### config.mk
export PLATFORM = ihp-sg13g2
export DESIGN_NAME = pc_mem_unit
export DESIGN_NICKNAME = d
export VERILOG_FILES = /design/src/rtl/cpu_mem_pkg.sv /design/src/rtl/load_reg.sv /design/src/rtl/pc_mem_unit.sv
export SDC_FILE = /design/constraint.sdc
export NUM_CORES = 1
export LEC_CHECK = 0
export ABC_CLOCK_PERIOD_IN_PS = 2550
export BUFFER_PORTS_ARGS = -buffer_cell sg13g2_buf_2
export CORE_ASPECT_RATIO = 1.75
export CORE_UTILIZATION = 40
export DETAILED_ROUTE_END_ITERATION = 16
export HOLD_SLACK_MARGIN = 0.12
export SYNTH_ARGS = -nofsm -noshare
export SYNTH_HDL_FRONTEND = slang
export SYNTH_HIERARCHICAL = 1
export SYNTH_SLANG_ARGS = --single-unit
export TNS_END_PERCENT = 10
### constraint.sdc
create_clock -name clk -period 2.55 [get_ports clk]
set_input_delay 0.255 -clock clk [delete_from_list [all_inputs] [get_ports clk]]
set_output_delay 0.255 -clock clk [all_outputs]
set_load 0.02 [all_outputs]
### src/rtl/cpu_mem_pkg.sv
// Shared encodings for the program-counter / memory-access unit.
//
// Contents:
//   - mem_cmd encodings  : MNONE, MREAD, MWRITE
//   - pc_sel encodings   : PC_INC, PC_REL, PC_ABS, PC_HOLD
//   - access FSM states  : ST_IDLE, ST_FETCH, ST_DATA
package cpu_mem_pkg;

    localparam logic [1:0] MNONE  = 2'b00;
    localparam logic [1:0] MREAD  = 2'b01;
    localparam logic [1:0] MWRITE = 2'b10;

    typedef enum logic [1:0] {
        PC_INC  = 2'b00,
        PC_REL  = 2'b01,
        PC_ABS  = 2'b10,
        PC_HOLD = 2'b11
    } pc_sel_t;

    typedef enum logic [1:0] {
        ST_IDLE  = 2'b00,
        ST_FETCH = 2'b01,
        ST_DATA  = 2'b10
    } state_t;

endpackage

### src/rtl/load_reg.sv
// Parametrised-width register with load enable.
//
// Parameters:
//   W         - register width
//   RESET_VAL - value taken while rst_n is low
// Ports:
//   clk   in  1  rising-edge clock
//   rst_n in  1  asynchronous, active-low reset
//   en    in  1  load enable; q takes d on the edge when high
//   d     in  W  next value
//   q     out W  registered value
module load_reg #(
    parameter int           W         = 8,
    parameter logic [W-1:0] RESET_VAL = '0
) (
    input  logic         clk,
    input  logic         rst_n,
    input  logic         en,
    input  logic [W-1:0] d,
    output logic [W-1:0] q
);

    always_ff @(posedge clk or negedge rst_n) begin
        if (!rst_n) begin
            q <= RESET_VAL;
        end else if (en) begin
            q <= d;
        end
    end

endmodule

### src/rtl/pc_mem_unit.sv
// Program-counter and memory-access unit.
//
// Owns the PC, the data-address register and the memory address/command
// outputs. Instruction fetches and data accesses are run through a
// ready/wait handshake whose wait is bounded by WAIT_MAX cycles.
//
// Optional feature: define PC_MEM_UNIT_LINK_EN to add a link register
// (ports link_save / link) that captures pc+1 on an accepted pc_update.
//
// Parameters:
//   ADDR_W   - width of pc, data address and mem_addr
//   RESET_PC - pc value after reset
//   WAIT_MAX - maximum cycles spent in an access state (>= 1)
// Ports:
//   clk        in  1       rising-edge clock
//   reset      in  1       asynchronous, active-low reset
//   fetch_req  in  1       instruction read at pc (sampled in IDLE only)
//   data_req   in  1       data access at data address (IDLE only)
//   data_we    in  1       with data_req: 1 write, 0 read
//   load_addr  in  1       load data address from addr_in (not in DATA)
//   addr_in    in  ADDR_W  datapath address
//   pc_update  in  1       apply pc_sel this cycle (not in FETCH)
//   pc_sel     in  2       00 inc, 01 relative, 10 absolute, 11 hold
//   offset     in  ADDR_W  two's-complement relative offset
//   target     in  ADDR_W  absolute target
//   mem_ready  in  1       memory completes the current access
//   mem_cmd    out 2       00 none, 01 read, 10 write
//   mem_addr   out ADDR_W  memory address
//   load_ir    out 1       instruction-register load strobe
//   data_valid out 1       data access complete strobe
//   mem_err    out 1       access aborted on wait timeout
//   busy       out 1       high when not IDLE
//   pc         out ADDR_W  current pc
//   link_save  in  1       (link build) capture pc+1 with pc_update
//   link       out ADDR_W  (link build) saved return address
//   state_dbg  out 2       current FSM state, for observation
module pc_mem_unit
    import cpu_mem_pkg::*;
#(
    parameter int                ADDR_W   = 9,
    parameter logic [ADDR_W-1:0] RESET_PC = '0,
    parameter int                WAIT_MAX = 8
) (
    input  logic              clk,
    input  logic              reset,
    input  logic              fetch_req,
    input  logic              data_req,
    input  logic              data_we,
    input  logic              load_addr,
    input  logic [ADDR_W-1:0] addr_in,
    input  logic              pc_update,
    input  logic [1:0]        pc_sel,
    input  logic [ADDR_W-1:0] offset,
    input  logic [ADDR_W-1:0] target,
    input  logic              mem_ready,
    output logic [1:0]        mem_cmd,
    output logic [ADDR_W-1:0] mem_addr,
    output logic              load_ir,
    output logic              data_valid,
    output logic              mem_err,
    output logic              busy,
    output logic [ADDR_W-1:0] pc,
`ifdef PC_MEM_UNIT_LINK_EN
    input  logic              link_save,
    output logic [ADDR_W-1:0] link,
`endif
    output logic [1:0]        state_dbg
);

    // Memory handshake: while in FETCH or DATA the unit holds mem_cmd and
    // mem_addr stable; the memory finishes the access in any cycle where it
    // raises mem_ready, and that same cycle carries the completion strobe
    // (load_ir or data_valid). If mem_ready has not been seen by the
    // WAIT_MAX-th access cycle, that cycle raises mem_err instead and the
    // access is abandoned. Requests are only looked at in IDLE.

    localparam int                WAIT_W    = $clog2(WAIT_MAX + 1);
    localparam logic [WAIT_W-1:0] WAIT_LAST = WAIT_W'(WAIT_MAX - 1);

    state_t              state_q, state_d;
    logic [WAIT_W-1:0]   wait_q, wait_d;
    logic [ADDR_W-1:0]   daddr;
    logic [ADDR_W-1:0]   pc_next;
    logic                we_q;
    logic                pc_en;
    logic                daddr_en;
    logic                we_en;
    logic                timeout;

    // ---------------------------------------------------------------
    // State and wait-counter registers
    // ---------------------------------------------------------------
    always_ff @(posedge clk or negedge reset) begin
        if (!reset) begin
            state_q <= ST_IDLE;
            wait_q  <= '0;
        end else begin
            state_q <= state_d;
            wait_q  <= wait_d;
        end
    end

    // Last permitted access cycle with no ready from memory.
    assign timeout = (state_q != ST_IDLE) && !mem_ready && (wait_q == WAIT_LAST);

    // ---------------------------------------------------------------
    // Next state and outputs
    // ---------------------------------------------------------------
    always_comb begin
        state_d    = state_q;
        wait_d     = wait_q;
        mem_cmd    = MNONE;
        mem_addr   = pc;
        load_ir    = 1'b0;
        data_valid = 1'b0;
        mem_err    = 1'b0;
        busy       = 1'b0;

        case (state_q)
            ST_IDLE: begin
                // Counter is zero on the first access cycle.
                wait_d = '0;
                if (fetch_req) begin
                    state_d = ST_FETCH;
                end else if (data_req) begin
                    state_d = ST_DATA;
                end
            end

            ST_FETCH: begin
                busy     = 1'b1;
                mem_cmd  = MREAD;
                mem_addr = pc;
                load_ir  = mem_ready;
                mem_err  = timeout;
                if (mem_ready || timeout) begin
                    state_d = ST_IDLE;
                end else begin
                    wait_d = wait_q + WAIT_W'(1);
                end
            end

            ST_DATA: begin
                busy       = 1'b1;
                mem_cmd    = we_q ? MWRITE : MREAD;
                mem_addr   = daddr;
                data_valid = mem_ready;
                mem_err    = timeout;
                if (mem_ready || timeout) begin
                    state_d = ST_IDLE;
                end else begin
                    wait_d = wait_q + WAIT_W'(1);
                end
            end

            default: begin
                state_d = ST_IDLE;
                wait_d  = '0;
            end
        endcase
    end

    assign state_dbg = state_q;

    // ---------------------------------------------------------------
    // PC: frozen during FETCH so the fetched address cannot move.
    // ---------------------------------------------------------------
    always_comb begin
        pc_next = pc;
        case (pc_sel_t'(pc_sel))
            PC_INC:  pc_next = pc + ADDR_W'(1);
            PC_REL:  pc_next = pc + ADDR_W'(1) + offset;
            PC_ABS:  pc_next = target;
            default: pc_next = pc;
        endcase
    end

    assign pc_en = pc_update && (state_q != ST_FETCH);

    load_reg #(.W(ADDR_W), .RESET_VAL(RESET_PC)) u_pc (
        .clk   (clk),
        .rst_n (reset),
        .en    (pc_en),
        .d     (pc_next),
        .q     (pc)
    );

    // ---------------------------------------------------------------
    // Data address: frozen during DATA so the access address is stable.
    // ---------------------------------------------------------------
    assign daddr_en = load_addr && (state_q != ST_DATA);

    load_reg #(.W(ADDR_W), .RESET_VAL('0)) u_daddr (
        .clk   (clk),
        .rst_n (reset),
        .en    (daddr_en),
        .d     (addr_in),
        .q     (daddr)
    );

    // Write flag is captured only when a data request is actually accepted.
    assign we_en = (state_q == ST_IDLE) && !fetch_req && data_req;

    load_reg #(.W(1), .RESET_VAL(1'b0)) u_we (
        .clk   (clk),
        .rst_n (reset),
        .en    (we_en),
        .d     (data_we),
        .q     (we_q)
    );

`ifdef PC_MEM_UNIT_LINK_EN
    // Return address is the pre-update pc plus one.
    load_reg #(.W(ADDR_W), .RESET_VAL('0)) u_link (
        .clk   (clk),
        .rst_n (reset),
        .en    (pc_en && link_save),
        .d     (pc + ADDR_W'(1)),
        .q     (link)
    );
`endif

endmodule

After elaboration in Yosys (flattened, before gate mapping):

Index checks and enable logic that the tools add are counted.

* flip-flop bits (word level): 25
* bits in latches: 0
* memory bits (writable): 0
* memory bits (read-only): 0
* bits of input ports: 37
* output and inout port bits: 26
* memories kept: 0

* add/subtract/negate cells: 3
* multiply operators: 0
* div/mod/pow operators: 0
* magnitude comparators: 0
* eq/ne operators: 10
* shift-type cells: 0
* multiplexer cells: 14
* bitwise logic cells: 0
* reduce and logical (&&, ||, !) cells: 16

Operators by type and width (count)
* $pmux 9 s3: 1
* $add 9x1->9 const B: 1
* $add 9x9->9: 1
* $mux 9: 1
* $mux 2: 4
* $mux 4: 2
* $pmux 2 s2: 2
* $logic_and 1x1->1: 6
* $add 4x1->4 const B: 1
* $eq 2x1->1 const B: 2
* $eq 2x2->1 const B: 2
* $eq 4x3->1 const B: 1
* $logic_not 2->1: 2
* $mux 1: 4
* $ne 2x1->1 const B: 2
* $ne 2x2->1 const B: 2
* $reduce_and 2->1: 2
* $ne 3x3->1 const B: 1
* $reduce_bool 3->1: 1
* $logic_not 1->1: 2
* $reduce_bool 2->1: 1
* $reduce_or 2->1: 1
* $logic_or 1x1->1: 1

Logic depth before layout (Yosys ltp):

Gate-level depths: netlist (run 1).

* depth after elaboration: 6
* mapped depth: 10
* depth with buffers taken out: 8

By module:

Netlist (run 1), hierarchy kept.

By module, submodules not included
* pc_mem_unit: instances 1, cells each 226, area each 2469.2 sq um, seq. area each 293.9 sq um
* load_reg at u_daddr ...: instances 2, cells each 19, area each 649.6 sq um, seq. area each 440.9 sq um
* load_reg at u_we: instances 1, cells each 2, area each 67.1 sq um, seq. area each 49.0 sq um

Worst setup path after synthesis (run 1):

OpenSTA, ideal clock, no wires.

* path type: reg-to-reg
* start: register u_pc.q[1]
* end: register u_pc.q[7]
* arrival time: 1.509 ns
* required time: 2.427 ns
* setup slack: 0.918 ns
* stages on the path, launching flop included: 10
* path buffers: 1
* period minus slack after synthesis: 1.632 ns
* cell sequence: dfrbpq_1 buf_8 and3_2 nor4_2 a221oi_1 or4_1 a221oi_1 xnor2_1 o21ai_1 mux2_1

* longest elaborated chain between the ends: 3

Ends and longest elaborated chain
* start, declared: RTL line load_reg.sv:20 `output logic [W-1:0] q`
* start signal, assigned: RTL line load_reg.sv:25 `q <= RESET_VAL;`
* start signal, assigned: RTL line load_reg.sv:27 `q <= d;`
* $add 9x1->9 (*): RTL line pc_mem_unit.sv:171, pc_mem_unit.sv:172
* $add 9x9->9: RTL line pc_mem_unit.sv:172 `PC_REL: pc_next = pc + ADDR_W'(1) + offset;`
* $pmux 9 s3 (*): RTL line pc_mem_unit.sv:170 `case (pc_sel_t'(pc_sel))`
* net pc_next[7]: RTL line pc_mem_unit.sv:83 `logic [ADDR_W-1:0] pc_next;`

Mark *: on every way through the listed nets, which the timed path passes. The rest lies on a longest branch.
A chain may end at the register's enable or synchronous reset.

Final worst setup path (run 1):

Ends and elaborated chain as after synthesis.

==> run summary, run 1 <==
After detailed routing, the average wire length per cell comes to 24.3 µm. The total power divided by cell area was 429 mW/mm²; the combined area of all synthesized cells was 0.00384 mm². Setup violations remaining at the end of the flow were counted as 0. For the worst setup path, the data required time is 2.63 ns. After filler insertion, the fill cell instance count of the layout stands at 580. The tools report the number of top-level pins as 63. The sequential element share of the synthesized area was 31.9%. The worst hold path belongs to the class in2reg.

After synthesis, the mean cell area works out to 14.4 µm². Counting I/O delays and the setup requirement, the final critical path takes 1.82 ns. Overall power consumption after layout is estimated at 1.92 mW.

TritonCTS built the clock tree. Along the worst path, the maximum fanout reaches 8. By startpoint and endpoint, the worst setup path is classified as reg2reg. For this block, the routed nets add up to 8.46 mm of wire. In the detailed route, the total length drawn on Metal3 is 3.14 mm. The worst hold path begins at addr_in[5].

The run gives 0.00916 mm² as the placeable core region. STA classifies the critical path startpoint as a flip-flop. Global routing consumed, over all layers together, 6.59% of the routing resources. For this run, the slowest stage of the critical path takes 0.31 ns.

The worst ir drop on vdd is 3.02 mV, and the clock transition at the register clock pins on the worst setup and hold paths after CTS is 0.05 ns. Counting stages on the worst path, the most repeated cell is sg13g2_a221oi_1. The logs give 303 for the net count after synthesis and 0 for the hold buffer count at CTS. Excluding fillers, the count of instances in the completed layout stands at 348. Multi-input combinational cell area: 0.00234 mm². The initialized floorplan defines 33 standard-cell rows. The run gives 0.19 ns as the clock latency reported for the late side of the worst-skew pair. The run gives 0.527 as the placer congestion estimate. The first global-routing pass estimated 13.2 mm of wire.

The total vias in the final route is 2111. Traced cell by cell, the critical path runs through buf_1, and3_2, nor4_2, a221oi_1, or4_1, a221oi_1, xnor2_1, o21ai_1, mux2_1. The clock root buffer is sg13g2_buf_4. Dividing the detail-routed via count by the number of cells gives 6.07. Setup repair after global routing left no endpoint under its margin. Number of antenna violations at the first check in global routing: 0. Counting every instance in the synthesized netlist gives 266. The floorplan step defined a die boundary enclosing 0.0179 mm². Cell type of the slowest stage on the worst timing path: sg13g2_nor4_2. The placed wire-length estimate is 7.03 mm, and the Metal4 layer wire length in the routed design is 254 µm. The flow ran to the end, and the final reports show no timing, DRC or antenna violations. In this run the critical register-to-register path is launched from u_pc/q[1]$_DFFE_PN0P_.

For the endpoint arrival time on the critical path, the log shows 1.90 ns. The critical path starts at u_pc/q[1]$_DFFE_PN0P_. The run gives 6 as the synthesis warning total. The clock tree synthesis step divided the H-tree into 2 levels. After layout, the worst path uses 71.2% of the clock period.

From synthesis to final layout, the design area changed by 16.8%. For the count of buffers added by post-CTS timing repair for setup, the log shows 0. For this configuration, the core starts out at a cell density of 41.9%. The number of buffers and inverters on the critical path is 1, and the sum of negative setup slack is 0 ns. For the max-fanout violation count, the log shows 0. The tapcell count is 0, and the setup skew after layout is 0.00617 ns. Static timing analysis puts the maximum clock frequency at 551 MHz. The sort of element at the end of the critical path was a flip-flop. After synthesis the netlist holds a flip-flop and latch count of 25. Port buffering added 62 buffers. No sink is reached through more buffers than the 2 on the longest clock path. In the final routing, the length of wire on Metal2 measures 5.06 mm.

The slew of the pin with the lowest slew margin was 0.320 ns; the die boundary width was 109 µm. Leakage power summed over all cells: 308 nW. For the max-capacitance violation count, the log shows 0. The total overflow left after global routing is 0. The synthesized netlist contains 29 unique library cells.

The register cell area after layout is 0.00122 mm². The post-cts resize count came out at 0. TritonCTS created 5 clock buffers. For this run, the detailed router's first-pass iteration total came to 4. The die extent in y was 165 µm. Cells fill 48.9% of the core in the end. In this run the register-to-register setup slack is 0.73 ns.

In the synthesized netlist the dominant register cell turns out to be sg13g2_dfrbpq_1. The number of diodes came out at 0. The net total in the final layout was 384.

Headroom to the max-slew limit came out at 87.2%. The number of instances in the placed design is 340. In the routed design, unresolved DRC markers number 0. The logs give 2131 for the number of global-route vias before repair and 9 for the pin count of the biggest net entering global routing. The detail route stage leaves a number of antenna-violating nets equal to 0. Grouping stages by cell kind, the critical path spends the most delay in simple AND/OR/NAND/NOR gates. In the final layout, the share of cells above drive strength 1 is 20.1%.

Number of hold-slack violations in the final timing report: 0. The clock net in this run drives a total of 25 sinks. The tools report the max-slew violation total from the final report as 0. For this block, the initial DRC count from the detailed router was 195.
-- worst register-to-register path, stage delays in order (launching register included) --
cell and delay [ns]:
sg13g2_dfrbpq_1 0.20, sg13g2_buf_1 0.14, sg13g2_and3_2 0.15, sg13g2_nor4_2 0.31, sg13g2_a221oi_1 0.14, sg13g2_or4_1 0.26, sg13g2_a221oi_1 0.19, sg13g2_xnor2_1 0.13
sg13g2_o21ai_1 0.07, sg13g2_mux2_1 0.11
-- cells by family (layout without fill, tap and decap cells) --
kind of cell,Yosys count,after routing,synth area share (%)
buffers and inverters,28,110,7.14
and+or+nand+nor,102,102,23.1
muxes,30,30,14.2
xor gates and xnor gates,18,18,6.81
AOI/OAI and AO/OA,63,63,16.8
DFF,25,25,31.9
-- cell type report --
type,instances,area share [%]
clock inverter,3,0.365
sequential,25,27.3
inverter,13,1.58
timing repair buffer,89,16.9
clock buffer,5,1.62
multi-input combinational,213,52.2
-- worst paths after layout --
kind,endpoint,cells after the start
worst min-delay path,u_daddr/q[5]$_DFFE_PN0P_,2
min in group asynchronous,u_pc/q[1]$_DFFE_PN0P_,1
max in group asynchronous,u_daddr/q[7]$_DFFE_PN0P_,3
worst min register to register,wait_q[3]$_DFFE_PN0P_,2
worst max-delay path,u_pc/q[7]$_DFFE_PN0P_,9
worst max register to register,u_pc/q[7]$_DFFE_PN0P_,9
-- synthesized netlist by cell type, drive strengths merged, types with 4 or more instances --
cell | n | area share, %
nor3 | 7 | 1.7
and2 | 8 | 1.9
mux2 | 30 | 14
nor2 | 29 | 5.5
a21oi | 25 | 5.9
o21ai | 20 | 4.7
a22oi | 5 | 1.4
xor2 | 4 | 1.5
buf | 15 | 5.3
dfrbpq | 25 | 32
a221oi | 9 | 3.4
nand2b | 8 | 1.9
xnor2 | 14 | 5.3
nand4 | 4 | 1.1
inv | 13 | 1.8
a21o | 4 | 1.3
nand2 | 23 | 4.4
nand3 | 8 | 1.9
nor4 | 4 | 1.4
-- metal layers --
layer / up-vias / part of all wire, % / global-route usage (%)
Metal1: 1123 / - / -
Metal2: 944 / 60 / 19.3
Metal3: 44 / 37 / 8.57
Metal4: 0 / 3.0 / 0.138
Metal5: - / 0 / 0
-- metrics by stage --
step           setup slack [ns]  hold slack [ns]  instance area [µm²]
6_report                  0.734            0.247                 4480
5_1_grt                   0.586            0.234                 4480
4_1_cts                   0.748            0.241                 4480
3_5_place_dp              0.746            0.277                 4390
3_3_place_gp              0.789            0.271                 4390
2_1_floorplan             0.918            0.257                 3840
-- flip-flops by register name (all words and copies together), names as in the netlist --
name and flops:
u_pc/q 9, u_daddr/q 9, u_we/q 1, state_dbg 2, wait_q 4
-- layout by cell type (no fill, tap or decap), drive strengths merged, types with 2 or more instances in the layout --
| master | instances |
|---|---|
| buf | 94 |
| mux2 | 30 |
| nor2 | 29 |
| a21oi | 25 |
| dfrbpq | 25 |
| nand2 | 23 |
| o21ai | 20 |
| inv | 16 |
| xnor2 | 14 |
| a221oi | 9 |
| and2 | 8 |
| nand2b | 8 |
| nand3 | 8 |
| nor3 | 7 |
| a22oi | 5 |
| nand4 | 4 |
| a21o | 4 |
| xor2 | 4 |
| nor4 | 4 |
| nor2b | 3 |
| and3 | 2 |
| or4 | 2 |
| or3 | 2 |
-- report_power, final --
part           switching (mW)  internal, mW
logic                   0.552         0.454
clock network          0.0846        0.0760
registers              0.0732         0.681
No activity file was read; power rests on OpenSTA's default activity.
==> run 2, diff against run 1 <==
ABC_AREA = 1   (was unset)
ABC_CLOCK_PERIOD_IN_PS = 1500   (was 2550)
PLACE_DENSITY = 0.66   (was unset)
clock period = 1.5 ns   (was 2.55 ns; I/O delays follow)
==> run summary, run 2 <==
The run finished, with violations left. The final reports fail on negative setup slack. Most common cell after layout, fill and taps aside: sg13g2_buf_2 (unchanged). The max-fanout violation count is 0 (unchanged). The placer congestion estimate is 0.499 (was 0.527).

The maximum number of buffers from clock root to sink is 2 (unchanged). Commonest cells post-synth: sg13g2_nand2_1 (52), sg13g2_nand2_2 (51), sg13g2_inv_1 (26) (was sg13g2_mux2_1 (30), sg13g2_nor2_1 (29), sg13g2_a21oi_1 (25), sg13g2_dfrbpq_1 (25), sg13g2_nand2_1 (23)). The final count of negative-setup-slack endpoints came out at 3 (was 0).

The max-slew violation total from the final report came out at 0 (unchanged). Timing startpoint of the critical path: u_pc/q[1]$_DFFE_PN0P_ (unchanged). The combined area of all synthesized cells is 0.00356 mm² (was 0.00384 mm²), and the routed wirelength normalized by instance count is 19.9 µm (was 24.3 µm).

The run gives 1898 (was 2111) as the total vias in the final route. For the relative slew slack, the log shows 90.6% (was 87.2%). The number of hold-slack violations in the final timing report came out at 0 (unchanged).

Registers with the most flip-flops: u_daddr/q x9, u_pc/q x9, wait_q x4 (unchanged). For the net total in the final layout, the log shows 426 (was 384). The run gives 1.64 ns (was 1.90 ns) as the endpoint arrival time on the critical path. The class of the worst hold path is in2reg (unchanged).

Total routed wirelength: 7.76 mm (was 8.46 mm). The detailed-routed wire length on Metal3 is 2.55 mm (was 3.14 mm), and the die extent in y is 160 µm (was 165 µm). For the synthesis warning total, the log shows 6 (unchanged).

The logs give 34.4% (was 31.9%) for the sequential element share of the synthesized area and 0.00490 ns (was 0.00617 ns) for the setup skew after layout. The die boundary width was 106 µm (was 109 µm); the number of antenna violations at the first check in global routing was 0 (unchanged). The tools report the number of diodes as 0 (unchanged).

The number of global-route vias before repair was 1874 (was 2131); the number of nets still failing antenna checks after routing was 0 (unchanged). Post-synthesis area per instance: 13.6 µm² (was 14.4 µm²). The H-tree depth reported by CTS is 2 (unchanged). Source of the worst hold timing path: addr_in[6] (was addr_in[5]).

The fraction of layout instances using a drive strength above 1 is 35.6% (was 20.1%). The largest fanout on the critical path came out at 3 (was 8). The clock transition at the register clock pins on the worst setup and hold paths after CTS was 0.05 ns (about the same); the max-capacitance violation count was 0 (unchanged). The count of mapped cells out of synthesis was 262 (was 266); the placeable core region was 0.00853 mm² (was 0.00916 mm²). Leading register cell type out of synthesis: sg13g2_dfrbpq_1 (unchanged).

The fraction of synthesized cell area taken by the top area cell type is 34.4% (was 31.9%), and the pin count of the biggest net entering global routing is 9 (unchanged). Leading cell type by number of instances after synthesis: sg13g2_nand2_1 (was sg13g2_mux2_1). The slew of the pin with the lowest slew margin was 0.235 ns (was 0.320 ns); the count of placed standard cells in the final layout, fillers left out was 390 (was 348). The run gives 5.13 mm (was 5.06 mm) as the Metal2 wire length.

The worst slack at placement is -0.0965 ns (was 0.746 ns). The launching point of the worst reg2reg path is u_pc/q[1]$_DFFE_PN0P_ (unchanged). Main area contributors after synthesis: sg13g2_dfrbpq_1 (34%), sg13g2_nand2_2 (16%), sg13g2_nand2_1 (11%), sg13g2_o21ai_1 (5.4%), sg13g2_inv_1 (4.0%) (was sg13g2_dfrbpq_1 (32%), sg13g2_mux2_1 (14%), sg13g2_a21oi_1 (5.9%), sg13g2_nor2_1 (5.5%), sg13g2_xnor2_1 (5.3%)).

The number of detailed-route iterations in the first pass is 4 (unchanged). TritonCTS built the clock tree. The synthesis-to-layout area growth was 31.3% (was 16.8%); the cell row count was 32 (was 33).

The layout filler cell count was 536 (was 580). Most used cells in the layout excluding fill and tap cells: sg13g2_buf_2 (65), sg13g2_nand2_2 (53), sg13g2_nand2_1 (50) (was sg13g2_buf_2 (62), sg13g2_mux2_1 (30), sg13g2_nor2_1 (29)). The effective utilization at floorplan was 41.7% (was 41.9%).

The sort of element at the end of the critical path is a flip-flop (unchanged). The leakage power summed over all cells was 264 nW (was 308 nW). The run gives 6.56 mm (was 7.03 mm) as the placed wire-length estimate. The global-route wire length before repair came out at 12.1 mm (was 13.2 mm). Die footprint: 0.0170 mm² (was 0.0179 mm²). The start-to-end type of the worst setup path was reg2reg (unchanged). Number of top-level pins: 63 (unchanged). The net count after synthesis is 299 (was 303), and the highest clock rate is 643 MHz (was 551 MHz). For the worst ir drop on vdd, the log shows 8.42 mV (was 3.02 mV). The count of input and output buffers was 62 (unchanged). The run gives 0.00436 mm² (was 0.00439 mm²) as the placed standard-cell area. The number of storage elements in the synthesis netlist was 25 (unchanged); the violation count after the first detailed-routing iteration was 62 (was 195). The share of the clock period used by the worst path came out at 104% (was 71.2%).

The smallest setup slack after layout is -0.0562 ns (was 0.734 ns), and the final global-route overflow total is 0 (unchanged). The logs give 1.59 ns (was 2.63 ns) for the worst path required time and 25 (unchanged) for the number of sinks handled by clock tree synthesis. The all-layer global routing usage is 6.47% (was 6.59%).

The number of vias per cell after detailed routing was 4.87 (was 6.07); the final period demand of the worst path was 1.56 ns (was 1.82 ns). The logs give 365 (was 340) for the number of instances in the placed design and 0.00467 mm² (was 0.00448 mm²) for the final standard cell area without fillers. The clock latency reported for the late side of the worst-skew pair is 0.19 ns (about the same), and the number of distinct library cells after synthesis is 31 (was 29). The tools report the kind of launch point of the worst setup path as a flip-flop (unchanged). Setup repair after global routing could not meet its margin everywhere. The total power divided by cell area was 747 mW/mm² (was 429 mW/mm²). The post-route DRC violation count is 0 (unchanged). The Metal4 layer wire length in the routed design was 74 µm (was 254 µm). The clock root buffer is sg13g2_buf_4 (unchanged). Leading area contributor after synthesis: sg13g2_dfrbpq_1 (unchanged). The number of buffers inserted during clock tree synthesis is 5 (unchanged). The tapcell count is 0 (unchanged).
## run 2: cell count changes in the layout (fill, tap and decap cells not counted), sizes merged, moves of 4 or more
cell         change
a21oi           -22
a221oi           -5
and2             -6
buf             +28
dlygate4sd3      +7
inv             +16
mux2            -25
nand2           +80
nor2             -9
nor3             -4
nor4             -4
xnor2            -7
## run 2: path summary, 6_finish.rpt
kind | cells after the start | endpoint | slack [ns]
worst min-delay path | 3 | u_daddr/q[6]$_DFFE_PN0P_ | 0.13
worst max-delay path | 20 | u_pc/q[8]$_DFFE_PN0P_ | -0.06
max in group asynchronous | 3 | u_pc/q[3]$_DFFE_PN0P_ | 0.90
worst max register to register | 20 | u_pc/q[8]$_DFFE_PN0P_ | -0.06
worst min register to register | 2 | u_daddr/q[4]$_DFFE_PN0P_ | 0.29
min in group asynchronous | 1 | wait_q[3]$_DFFE_PN0P_ | 0.18
## run 2: kinds of logic after synthesis
group | after synthesis | synth area share (%)
AOI/OAI and AO/OA | 32 | 9.18
xor gates and xnor gates | 13 | 5.31
buffers and inverters | 33 | 9.54
DFF | 25 | 34.4
muxes | 5 | 2.60
and+or+nand+nor | 154 | 38.9
## run 2: area by class of cell
class	instances	area, µm²	area share, %
timing repair buffer	124	1120	24.0
sequential	25	1230	26.3
clock inverter	3	16.3	0.350
multi-input combinational	204	2010	43.1
clock buffer	5	72.6	1.55
inverter	29	218	4.66
## run 2: power breakdown
part           switching (mW)  internal (mW)
Sequential              0.129           1.23
Clock                   0.152          0.129
Combinational            1.02          0.831
Total                    1.30           2.19
## run 2: layer usage
layer / GRT usage [%] / share of wire (%)
Metal2: 19.4 / 66
Metal3: 7.66 / 33
Metal4: 0 / 0.95
Metal5: 0 / 0
## run 2: stage by stage
stage	setup TNS (ns)	power, mW	util (%)	hold WS [ns]
floorplan	-0.223	2.53	-	0.244
global placement	-0.0662	3.10	51.0	0.276
detailed placement	-0.165	3.14	51.0	0.279
CTS	-0.161	3.48	53.7	0.121
global route	-0.765	3.73	54.7	0.122
finish	-0.105	3.49	54.7	0.128
## run 2: timing repair
action | 4_1_cts | 5_1_grt
pin swaps | 5 | 4
hold endpoints to repair | 5 | 2
endpoints found under the setup margin | 3 | 9
resized for setup | 3 | 4
hold buffers | 5 | 2
setup buffers | 5 | 5
## run 2: critical path, cell delays in order, from the launching register on
cell and delay (ns):
sg13g2_dfrbpq_2 0.20, sg13g2_buf_8 0.08, sg13g2_xnor2_1 0.14, sg13g2_nor2_2 0.09, sg13g2_a21oi_2 0.04, sg13g2_o21ai_1 0.15
sg13g2_nand2_2 0.08, sg13g2_nand2_2 0.05, sg13g2_nand2_2 0.05, sg13g2_nand2_2 0.04, sg13g2_nand2_2 0.05, sg13g2_nand2_2 0.04
sg13g2_nand2_2 0.05, sg13g2_nand2_2 0.04, sg13g2_nand2_2 0.06, sg13g2_nand2_2 0.04, sg13g2_nand2_2 0.04, sg13g2_nand3_1 0.04
sg13g2_nand2_1 0.07, sg13g2_nand2_2 0.04, sg13g2_nand2_2 0.05
==> run 3, diff against run 2 <==
CORE_MARGIN = 20   (was unset)
CORE_UTILIZATION = 49   (was 40)
PLACE_DENSITY = 0.78   (was 0.66)
==> run summary, run 3 (same netlist as run 2, synthesis figures left out) <==
Registers with the most flip-flops: u_daddr/q x9, u_pc/q x9, wait_q x4 (unchanged). The worst ir drop on vdd is 8.38 mV (was 8.42 mV). The final period demand of the worst path was 1.60 ns (was 1.56 ns). The max-capacitance violation count was 0 (unchanged). Number of hold-slack violations in the final timing report: 0 (unchanged).

The final global-route overflow total came out at 0 (unchanged). TritonCTS built the clock tree. Final-layout worst hold slack: 0.124 ns (was 0.128 ns).

The logs give 91.2% (was 90.6%) for the relative slew slack and 0 (unchanged) for the max-fanout violation count. Violations in the final reports: negative setup slack (unchanged). The net total in the final layout is 424 (was 426), and the placed wire-length estimate is 6.46 mm (was 6.56 mm). The number of detailed-route iterations in the first pass came out at 4 (unchanged). The clock transition at the register clock pins on the worst setup and hold paths after CTS is 0.05 ns (about the same), and the detailed-routed wire length on Metal3 is 2.43 mm (was 2.55 mm). The post-route DRC violation count was 0 (unchanged).

Die footprint: 0.0159 mm² (was 0.0170 mm²). The die extent in y was 153 µm (was 160 µm); the highest clock rate was 624 MHz (was 643 MHz). The placeable core region is 0.00700 mm² (was 0.00853 mm²), and the power spent charging and discharging nets is 1.31 mW (was 1.30 mW). The proportion of power drawn by combinational gates is 53.2% (was 53.0%).

The most common cell after layout, fill and taps aside was sg13g2_buf_2 (unchanged). The routed wirelength normalized by instance count was 19.8 µm (was 19.9 µm); the worst slack at placement was -0.0745 ns (was -0.0965 ns). The total internal power was 2.19 mW (about the same); the die boundary width was 104 µm (was 106 µm). The tools report the layout filler cell count as 380 (was 536).

The kind of launch point of the worst setup path was a flip-flop (unchanged). The class of the worst hold path is in2reg (unchanged). The tools report the source of the worst hold timing path as addr_in[7] (was addr_in[6]). The start-to-end type of the worst setup path was reg2reg (unchanged). Setup repair after global routing could not meet its margin everywhere. The synthesis-to-layout area growth was 31.6% (was 31.3%); the cell row count was 29 (was 32).

For the placer congestion estimate, the log shows 0.508 (was 0.499). The logs give 7.67 mm (was 7.76 mm) for the total routed wirelength and 50.8% (was 41.7%) for the effective utilization at floorplan. Metal4 layer wire length in the routed design: 225 µm (was 74 µm). The largest fanout on the critical path was 4 (was 3); the tapcell count was 0 (unchanged).

The run gives 0 (unchanged) as the number of antenna violations at the first check in global routing. Violation count after the first detailed-routing iteration: 63 (was 62). The run gives 1967 (was 1898) as the total vias in the final route.

The logs give -0.267 ns (was -0.105 ns) for the sum of negative setup slack and 12.0 mm (was 12.1 mm) for the global-route wire length before repair. The total power divided by cell area is 749 mW/mm² (was 747 mW/mm²). The clock root buffer was sg13g2_buf_4 (unchanged).

The all-layer global routing usage is 6.93% (was 6.47%), and the clock network fraction of total power is 8.1% (about the same). The sort of element at the end of the critical path is a flip-flop (unchanged). The tools report the leakage power summed over all cells as 175 nW (was 264 nW). The H-tree depth reported by CTS is 2 (unchanged).

The relative contribution of sequential cells to total power came out at 38.8% (was 38.9%). The clock latency reported for the late side of the worst-skew pair is 0.20 ns (was 0.19 ns), and the pin count of the biggest net entering global routing is 9 (unchanged). The fraction of layout instances using a drive strength above 1 works out to 36.6% (was 35.6%). The smallest setup slack after layout was -0.103 ns (was -0.0562 ns); the number of vias per cell after detailed routing was 5.07 (was 4.87). The max-slew violation total from the final report was 0 (unchanged); the number of sinks handled by clock tree synthesis was 25 (unchanged). The maximum number of buffers from clock root to sink was 2 (unchanged). The timing startpoint of the critical path is u_pc/q[1]$_DFFE_PN0P_ (unchanged). Setup skew after layout: 0.00446 ns (was 0.00490 ns). Share of the clock period used by the worst path: 107% (was 104%). The launching point of the worst reg2reg path is u_pc/q[1]$_DFFE_PN0P_ (unchanged). The slew of the pin with the lowest slew margin came out at 0.222 ns (was 0.235 ns). The flow ran to the end, but the final reports show violations. The worst path required time is 1.59 ns (about the same). The Metal2 wire length was 5.01 mm (was 5.13 mm); the final count of negative-setup-slack endpoints was 4 (was 3). The top layer used by detailed routing was Metal4 (unchanged). The run gives 63 (unchanged) as the number of top-level pins.

The tools report the number of buffers inserted during clock tree synthesis as 5 (unchanged). The final total power is 3.50 mW (was 3.49 mW), and the endpoint arrival time on the critical path is 1.69 ns (was 1.64 ns). The tools report the number of diodes as 0 (unchanged). The number of nets still failing antenna checks after routing was 0 (unchanged); the number of global-route vias before repair was 1877 (was 1874). The switching share of total power was 37.4% (was 37.2%).

The count of input and output buffers came out at 62 (unchanged). Most used cells in the layout excluding fill and tap cells: sg13g2_buf_2 (67), sg13g2_nand2_2 (52), sg13g2_nand2_1 (51) (was sg13g2_buf_2 (65), sg13g2_nand2_2 (53), sg13g2_nand2_1 (50)).
## run 3: cell types whose count changed in the layout (fill, tap and decap cells not counted)
cell	change
sg13g2_buf_8	+1
sg13g2_buf_1	-5
sg13g2_nor2_1	-2
sg13g2_nor2_2	+2
sg13g2_nand2_1	+1
sg13g2_nand2_2	-1
sg13g2_buf_2	+2
sg13g2_buf_4	-1
sg13g2_dlygate4sd3_1	+1
## run 3: through the flow
stage | utilization, % | area (µm²) | instances
6_report | 66.9 | 4680 | 388
5_1_grt | 66.9 | 4680 | 388
4_1_cts | 66.4 | 4650 | 387
3_5_place_dp | 61.8 | 4320 | 357
3_3_place_gp | 61.8 | 4320 | 357
2_1_floorplan | - | 3560 | 262
## run 3: timing repair
item | 4_1_cts | 5_1_grt
endpoints found under the setup margin | 3 | 8
setup buffers | 15 | 1
gates resized for setup | 5 | 4
pin swaps | 4 | 4
hold buffers | 7 | 1
hold endpoints to repair | 7 | 1
## run 3: worst paths after layout
path | end | slack (ns) | depth (start not counted)
worst max-delay path | u_pc/q[8]$_DFFE_PN0P_ | -0.10 | 20
worst min-delay path | u_daddr/q[7]$_DFFE_PN0P_ | 0.12 | 3
min in group asynchronous | wait_q[3]$_DFFE_PN0P_ | 0.33 | 2
worst min register to register | u_daddr/q[8]$_DFFE_PN0P_ | 0.29 | 2
max in group asynchronous | u_daddr/q[8]$_DFFE_PN0P_ | 1.09 | 2
worst max register to register | u_pc/q[8]$_DFFE_PN0P_ | -0.10 | 20
## run 3: area by class of cell
cell class / count / area, µm² / share of cell area [%]
clock buffer: 5 / 72.6 / 1.55
sequential: 25 / 1230 / 26.2
multi-input combinational: 204 / 2020 / 43.1
clock inverter: 3 / 16.3 / 0.349
inverter: 29 / 218 / 4.65
timing repair buffer: 122 / 1130 / 24.1
## run 3: worst max-delay path: stages (launching register included)
cell,delay [ns]
sg13g2_dfrbpq_2,0.20
sg13g2_buf_2,0.08
sg13g2_xnor2_1,0.12
sg13g2_buf_1,0.10
sg13g2_nor2_2,0.06
sg13g2_a21oi_2,0.04
sg13g2_o21ai_1,0.14
sg13g2_nand2_2,0.08
sg13g2_nand2_2,0.05
sg13g2_nand2_2,0.05
sg13g2_nand2_2,0.04
sg13g2_nand2_2,0.05
sg13g2_nand2_2,0.04
sg13g2_nand2_2,0.05
sg13g2_nand2_2,0.04
sg13g2_nand2_2,0.06
sg13g2_nand3_1,0.05
sg13g2_nand3_1,0.08
sg13g2_nand2_1,0.06
sg13g2_nand2_2,0.05
sg13g2_nand2_2,0.03
## run 3: routing by layer
metal | GRT usage [%] | up-vias
Metal5 | 0 | -
Metal4 | 0 | 0
Metal3 | 7.73 | 44
Metal2 | 21.8 | 817
Metal1 | - | 1106
## run 3: power groups by stage
stage,sequential [mW],clock (mW),combinational [mW]
finish,1.36,0.282,1.86
global placement,1.36,0,1.71
CTS,1.36,0.287,1.85
floorplan,1.44,0,1.10
detailed placement,1.37,0,1.74
global route,1.38,0.309,2.06
